`src/rtl/iop_pkg.sv`:
```
// Shared types and constants for the IOP pulse sequencer.
//   - iop_state_e : sequencer state encoding
//   - DEF_*_CYC   : default pulse/gap lengths in clock cycles
//   - MB_*        : bit positions of the instruction fields in mb
package iop_pkg;

    localparam int unsigned DEF_PULSE_CYC = 4;
    localparam int unsigned DEF_GAP_CYC   = 2;

    localparam int unsigned CNT_W      = 4;
    localparam int unsigned MB_W       = 9;
    localparam int unsigned DEV_W      = 6;
    localparam int unsigned MB_DEV_MSB = 8;
    localparam int unsigned MB_DEV_LSB = 3;
    localparam int unsigned MB_IOP4    = 2;
    localparam int unsigned MB_IOP2    = 1;
    localparam int unsigned MB_IOP1    = 0;

    typedef enum logic [3:0] {
        S_IDLE,
        S_LATCH,
        S_P1,
        S_G1,
        S_P2,
        S_G2,
        S_P4,
        S_G4,
        S_DONE
    } iop_state_e;

endpackage

```
`src/rtl/iop_slot_timer.sv`:
```
// Loadable down-counter that times one pulse or gap slot.
//   clk, rst  : clock, async active-high reset
//   load      : load load_val on this edge
//   load_val  : slot length minus one
//   zero      : registered flag, high during the final cycle of the slot
module iop_slot_timer
    import iop_pkg::*;
(
    input  logic             clk,
    input  logic             rst,
    input  logic             load,
    input  logic [CNT_W-1:0] load_val,
    output logic             zero
);

    logic [CNT_W-1:0] count;

    // Zero is tracked alongside the count so it is available as a flop output.
    always_ff @(posedge clk or posedge rst) begin
        if (rst) begin
            count <= '0;
            zero  <= 1'b1;
        end else if (load) begin
            count <= load_val;
            zero  <= (load_val == '0);
        end else if (count != '0) begin
            count <= count - CNT_W'(1);
            zero  <= (count == CNT_W'(1));
        end
    end

endmodule

```
`src/rtl/iop_sequencer.sv`:
```
// IOT instruction sequencer: latches the device select and issues the
// IOP1/IOP2/IOP4 pulses in fixed slots, collecting skip / AC-clear responses.
//   clk, rst            : clock, async active-high reset
//   iot_start, mb       : start request and instruction bits
//   io_skip, io_ac_clr  : device responses (active-high)
//   iop1, iop2, iop4    : pulse commands
//   dev_sel, bus_en     : bus driver select and enable
//   busy, done          : sequence status and completion strobe
//   skip, ac_clr        : latched device responses
module iop_sequencer
    import iop_pkg::*;
#(
    parameter int unsigned PULSE_CYC = DEF_PULSE_CYC,
    parameter int unsigned GAP_CYC   = DEF_GAP_CYC
) (
    input  logic             clk,
    input  logic             rst,
    input  logic             iot_start,
    input  logic [MB_W-1:0]  mb,
    input  logic             io_skip,
    input  logic             io_ac_clr,
    output logic             iop1,
    output logic             iop2,
    output logic             iop4,
    output logic [DEV_W-1:0] dev_sel,
    output logic             bus_en,
    output logic             busy,
    output logic             done,
    output logic             skip,
    output logic             ac_clr
);

    localparam logic [CNT_W-1:0] PULSE_LD = CNT_W'(PULSE_CYC - 1);
    localparam logic [CNT_W-1:0] GAP_LD   = CNT_W'(GAP_CYC - 1);

    iop_state_e       state, state_n;
    logic [2:0]       en_q;
    logic             accept;
    logic             tmr_load;
    logic [CNT_W-1:0] tmr_val;
    logic             tmr_zero;

    iop_slot_timer u_timer (
        .clk      (clk),
        .rst      (rst),
        .load     (tmr_load),
        .load_val (tmr_val),
        .zero     (tmr_zero)
    );

    assign accept = (state == S_IDLE) && iot_start;

    // State register
    always_ff @(posedge clk or posedge rst) begin
        if (rst) state <= S_IDLE;
        else     state <= state_n;
    end

    // Next state; the timer is loaded on the edge that enters each slot
    always_comb begin
        state_n  = state;
        tmr_load = 1'b0;
        tmr_val  = PULSE_LD;
        case (state)
            S_IDLE:  if (iot_start) state_n = S_LATCH;
            S_LATCH: begin
                state_n  = S_P1;
                tmr_load = 1'b1;
            end
            S_P1: if (tmr_zero) begin
                state_n  = S_G1;
                tmr_load = 1'b1;
                tmr_val  = GAP_LD;
            end
            S_G1: if (tmr_zero) begin
                state_n  = S_P2;
                tmr_load = 1'b1;
            end
            S_P2: if (tmr_zero) begin
                state_n  = S_G2;
                tmr_load = 1'b1;
                tmr_val  = GAP_LD;
            end
            S_G2: if (tmr_zero) begin
                state_n  = S_P4;
                tmr_load = 1'b1;
            end
            S_P4: if (tmr_zero) begin
                state_n  = S_G4;
                tmr_load = 1'b1;
                tmr_val  = GAP_LD;
            end
            S_G4:    if (tmr_zero) state_n = S_DONE;
            S_DONE:  state_n = S_IDLE;
            default: state_n = S_IDLE;
        endcase
    end

    // Outputs decoded from the next state so they line up with the state itself.
    // dev_sel is loaded on the accepting edge, i.e. it is valid from LATCH on.
    always_ff @(posedge clk or posedge rst) begin
        if (rst) begin
            en_q    <= '0;
            dev_sel <= '0;
            iop1    <= 1'b0;
            iop2    <= 1'b0;
            iop4    <= 1'b0;
            bus_en  <= 1'b0;
            busy    <= 1'b0;
            done    <= 1'b0;
            skip    <= 1'b0;
            ac_clr  <= 1'b0;
        end else begin
            if (accept) begin
                en_q    <= {mb[MB_IOP4], mb[MB_IOP2], mb[MB_IOP1]};
                dev_sel <= mb[MB_DEV_MSB:MB_DEV_LSB];
            end
            iop1   <= (state_n == S_P1) && en_q[0];
            iop2   <= (state_n == S_P2) && en_q[1];
            iop4   <= (state_n == S_P4) && en_q[2];
            bus_en <= (state_n != S_IDLE) && (state_n != S_DONE);
            busy   <= (state_n != S_IDLE);
            done   <= (state_n == S_DONE);
            // Responses only count while a pulse is actually on the bus
            if (accept) begin
                skip   <= 1'b0;
                ac_clr <= 1'b0;
            end else if (iop1 || iop2 || iop4) begin
                if (io_skip)   skip   <= 1'b1;
                if (io_ac_clr) ac_clr <= 1'b1;
            end
        end
    end

endmodule

```
`config.mk`:
```
export PLATFORM = ihp-sg13g2
export DESIGN_NAME = iop_sequencer
export DESIGN_NICKNAME = d
export VERILOG_FILES = /design/src/rtl/iop_pkg.sv /design/src/rtl/iop_slot_timer.sv /design/src/rtl/iop_sequencer.sv
export SDC_FILE = /design/constraint.sdc
export NUM_CORES = 1
export LEC_CHECK = 0
export BUFFER_PORTS_ARGS = -buffer_cell sg13g2_buf_1
export CORE_UTILIZATION = 39
export CTS_CLUSTER_DIAMETER = 120
export CTS_CLUSTER_SIZE = 8
export DETAILED_ROUTE_END_ITERATION = 8
export PLACE_DENSITY = 0.66
export SLEW_MARGIN = 30
export SYNTH_ARGS = -nofsm -noshare
export SYNTH_HDL_FRONTEND = slang
export SYNTH_SLANG_ARGS = --single-unit
```
`constraint.sdc`:
```
create_clock -name clk -period 0.85 [get_ports clk]
set_input_delay 0.0425 -clock clk [delete_from_list [all_inputs] [get_ports clk]]
set_output_delay 0.0425 -clock clk [all_outputs]
set_load 0.1 [all_outputs]
```
==> impl_summary.log <==
INFO  metric vertical_die_dimension = 107 um
INFO  metric initialDrtViolationCount = 57
INFO  metric average_wire_per_cell_in_the_routed_design = 24.1 um
INFO  metric fin_crit = 0.843 ns
INFO  metric power.leakage = 166 nW
INFO  metric power.switching_fraction = 38.1%
INFO  metric yosys_warnings = 1
INFO  metric crit_fanout = 5
INFO  metric power.share.clock = 9.4%
INFO  metric syn_area = 2020 sq um
INFO  metric netlist_instances = 100
INFO  metric grt_start_max_net_pins = 9
INFO  metric p_int = 0.00317 W
INFO  metric final_wirelength = 3.56 mm
INFO  metric max_slew.worst_pin.slew = 0.228 ns
INFO  metric drt_drc_violations_left = 0
INFO  metric outcome = finished, final reports clean
INFO  metric power_density = 2090 nW/um^2
INFO  metric area_delta_synth_final = 20.8%
INFO  metric worstSkewPairLatency = 0.19 ns
INFO  metric worst_setup_path_end_kind = flip-flop
INFO  metric max-cap-violations = 0
INFO  metric clock_tree_from_tritoncts = done
INFO  metric skew = 0.00723 ns
INFO  metric worstPathRequired = 0.92 ns
INFO  metric rsz0062_at_grt = yes
INFO  metric layout-drive-gt1-share = 24.3%
INFO  metric drv_fanout = 0
INFO  metric dr.pass1.iters = 4
INFO  metric cts.clk_slew.worst_paths = 0.05 ns
INFO  metric dp.final_hpwl = 2.77 mm
INFO  metric detailroute.wirelength.metal3 = 1.45 mm
INFO  metric mappedNetlistNets = 114
INFO  metric overall_via_count_from_detail_route = 859
INFO  metric ir_worst_vdd = 15800 uV
INFO  metric seq_area_frac_synth = 60.5%
INFO  metric setup_violations = 0
INFO  metric critical_path.cell_chain = buf_1 -> inv_1 -> nor2_2 -> nand2b_1 -> a21oi_1
INFO  metric top_layer = Metal4
INFO  metric row_count = 18
INFO  metric share_seq_of_total_power = 48.0%
INFO  metric setup_total_negative_slack = 0 ns
INFO  metric fmaxAchievable = 1190 MHz
INFO  metric grt_pass1_wl = 5.41 mm
INFO  metric finalHoldViolations = 0
INFO  metric io-pin-count = 28
INFO  metric power.net_switching = 0.00195 W
INFO  metric die-width = 107 um
INFO  metric routedLengthmetal2 = 2.06 mm
INFO  metric dr_wl_metal4 = 50 um
INFO  metric crit_buf_inv = 2
INFO  metric fin_util = 50.3%
INFO  metric grt-ovfl-total = 0
INFO  metric grtUsageTotal = 4.47%
INFO  metric design.die.area = 11500 sq um
INFO  metric design.core.area = 4870 sq um
INFO  metric ratio_of_routed_vias_to_standard_cells = 5.80
INFO  metric critical_path.slowest_cell = sg13g2_dfrbpq_2
INFO  metric number_of_sinks_driven_by_the_clock_tree = 25
INFO  metric timing.critical_path.max_delay_family = simple AND/OR/NAND/NOR gates
INFO  metric fill_cells = 268
INFO  metric p_comb_share = 42.6%
INFO  metric timing.hold.worst.class = in -> reg
INFO  metric worst_ep_arrival_time = 0.91 ns
INFO  metric critical_path.max_stage_delay = 0.22 ns
INFO  metric synthFlopType = sg13g2_dfrbpq_1
INFO  metric vias_in_the_first_global_route = 896
INFO  metric cts_root_buf = sg13g2_buf_4
INFO  metric nets = 161
INFO  metric gpl.final_weighted_congestion = 0.490
INFO  metric nWellTaps = 0
INFO  metric port_buffers = 27
INFO  metric initial_utilization = 41.6%
INFO  metric synthesis.area_per_instance = 20.2 sq um
INFO  metric synth.ff_latch_count = 25
INFO  metric cts-buffers-inserted = 5
INFO  metric timing.setup.critical_path_class = reg -> reg
INFO  metric ys_types = 21
INFO  metric cts_max_path_buffers = 2
INFO  metric max_slew_margin = 90.9%
INFO  metric antenna_cells_inserted = 0
INFO  metric cp_launch_type = flip-flop
INFO  metric htreeDepth = 2
INFO  metric postRouteAntennaNets = 0
INFO  metric slew_violations = 0
INFO  metric grt_antenna_before_repair = 0
INFO  metric min_period_over_period = 99.2%
## through the flow
step | hold WS (ns) | std cells | total power [W] | setup slack, ns | area, sq um
CTS | 0.0234 | 145 | 0.00508 | 0.00785 | 2410
floorplan | 0.159 | 100 | 0.00415 | -0.0157 | 2040
finish | 0.0318 | 148 | 0.00511 | 0.00703 | 2450
global route | 0.0246 | 148 | 0.00534 | -0.0587 | 2450
global placement | 0.228 | 137 | 0.00452 | 0.0223 | 2310
detailed placement | 0.228 | 137 | 0.00457 | -0.0246 | 2310
## timing repair
action	4_1_cts	5_1_grt
endpoints found under the hold margin	0	0
resized for setup	6	4
pin swaps	2	6
setup buffers	0	3
endpoints found under the setup margin	10	18
hold buffers	0	0
## state kept, by name, indices dropped and copies added, names as in the netlist
name           flops
dev_sel            6
u_timer.count      4
en_q               3
state              3
ac_clr             1
bus_en             1
busy               1
done               1
iop1               1
iop2               1
iop4               1
skip               1
u_timer.zero       1
## final timing paths
kind,startpoint,endpoint,slack (ns),cells after the start
min in group asynchronous,rst,en_q[1],0.07,2
max in group asynchronous,rst,ac_clr,0.48,3
min reg2reg,en_q[0],iop1,0.29,1
max,state[1],iop2,0.007,5
max reg2reg,state[1],iop2,0.007,5
min,io_skip,skip,0.03,3
## placed cells by master, fill, tap and decap left out
cell type,Yosys,routed
sg13g2_o21ai_1,6,6
sg13g2_dfrbpq_1,25,18
sg13g2_nor3_2,1,2
sg13g2_and3_1,3,3
sg13g2_dfrbpq_2,0,7
sg13g2_nand2b_1,6,6
sg13g2_nand2_1,4,4
sg13g2_nand3b_1,1,1
sg13g2_mux2_1,10,10
sg13g2_nor2_2,0,1
sg13g2_a221oi_1,2,2
sg13g2_or3_1,2,2
sg13g2_and4_1,1,1
sg13g2_inv_4,0,1
sg13g2_buf_1,0,25
sg13g2_inv_1,6,8
sg13g2_a21oi_2,0,1
sg13g2_nor3_1,5,4
sg13g2_or2_1,1,1
sg13g2_nor2_1,10,9
sg13g2_xor2_1,1,1
sg13g2_buf_4,2,6
sg13g2_buf_2,1,18
sg13g2_nand3_1,4,4
sg13g2_a21oi_1,8,7
## synthesized netlist by cell type (2+ instances only)
cell,number,area share [%]
sg13g2_a221oi_1,2,1.4
sg13g2_o21ai_1,6,2.7
sg13g2_or3_1,2,1.3
sg13g2_nand3_1,4,1.8
sg13g2_mux2_1,10,9.0
sg13g2_inv_1,6,1.6
sg13g2_nand2b_1,6,2.7
sg13g2_buf_4,2,1.4
sg13g2_and3_1,3,1.9
sg13g2_a21oi_1,8,3.6
sg13g2_nor3_1,5,2.2
sg13g2_dfrbpq_1,25,60
sg13g2_nand2_1,4,1.4
sg13g2_nor2_1,10,3.6
## metal layers
layer	vias to the layer above	GRT usage, %
Metal2	384	11.9
Metal4	0	0
Metal5	-	0
Metal3	13	6.65
Metal1	462	-
## cells by family after synthesis
family                    after synthesis  synth area share (%)
and+or+nand+nor                        38                  17.5
DFF                                    25                  60.5
xor gates and xnor gates                1                 0.717
AOI/OAI and AO/OA                      16                  7.71
buffers and inverters                  10                  4.66
muxes                                  10                  8.96
## area by class of cell
| cell class | count | area [sq um] | area share, % |
|---|---|---|---|
| multi-input cells | 65 | 722 | 29.5 |
| flip-flops and latches | 25 | 1240 | 50.6 |
| clock inverters | 3 | 16.3 | 0.668 |
| repair buffers | 44 | 359 | 14.7 |
| clock buffers | 5 | 72.6 | 2.97 |
| inverters | 6 | 38.1 | 1.56 |
## worst min-delay path, stage by stage
cell            delay [ns]
sg13g2_buf_1          0.05
sg13g2_a21oi_1        0.07
sg13g2_nor2_1         0.03
## power by group through the flow
| stage | Combinational [W] | Sequential (W) | Clock (W) |
|---|---|---|---|
| floorplan | 0.000793 | 0.00336 | 0 |
| global placement | 0.00206 | 0.00246 | 0 |
| detailed placement | 0.00209 | 0.00248 | 0 |
| CTS | 0.00213 | 0.00246 | 0.000487 |
| global route | 0.00231 | 0.00250 | 0.000539 |
| finish | 0.00218 | 0.00246 | 0.000479 |
Note: power is estimated with default switching activity, not from simulation.
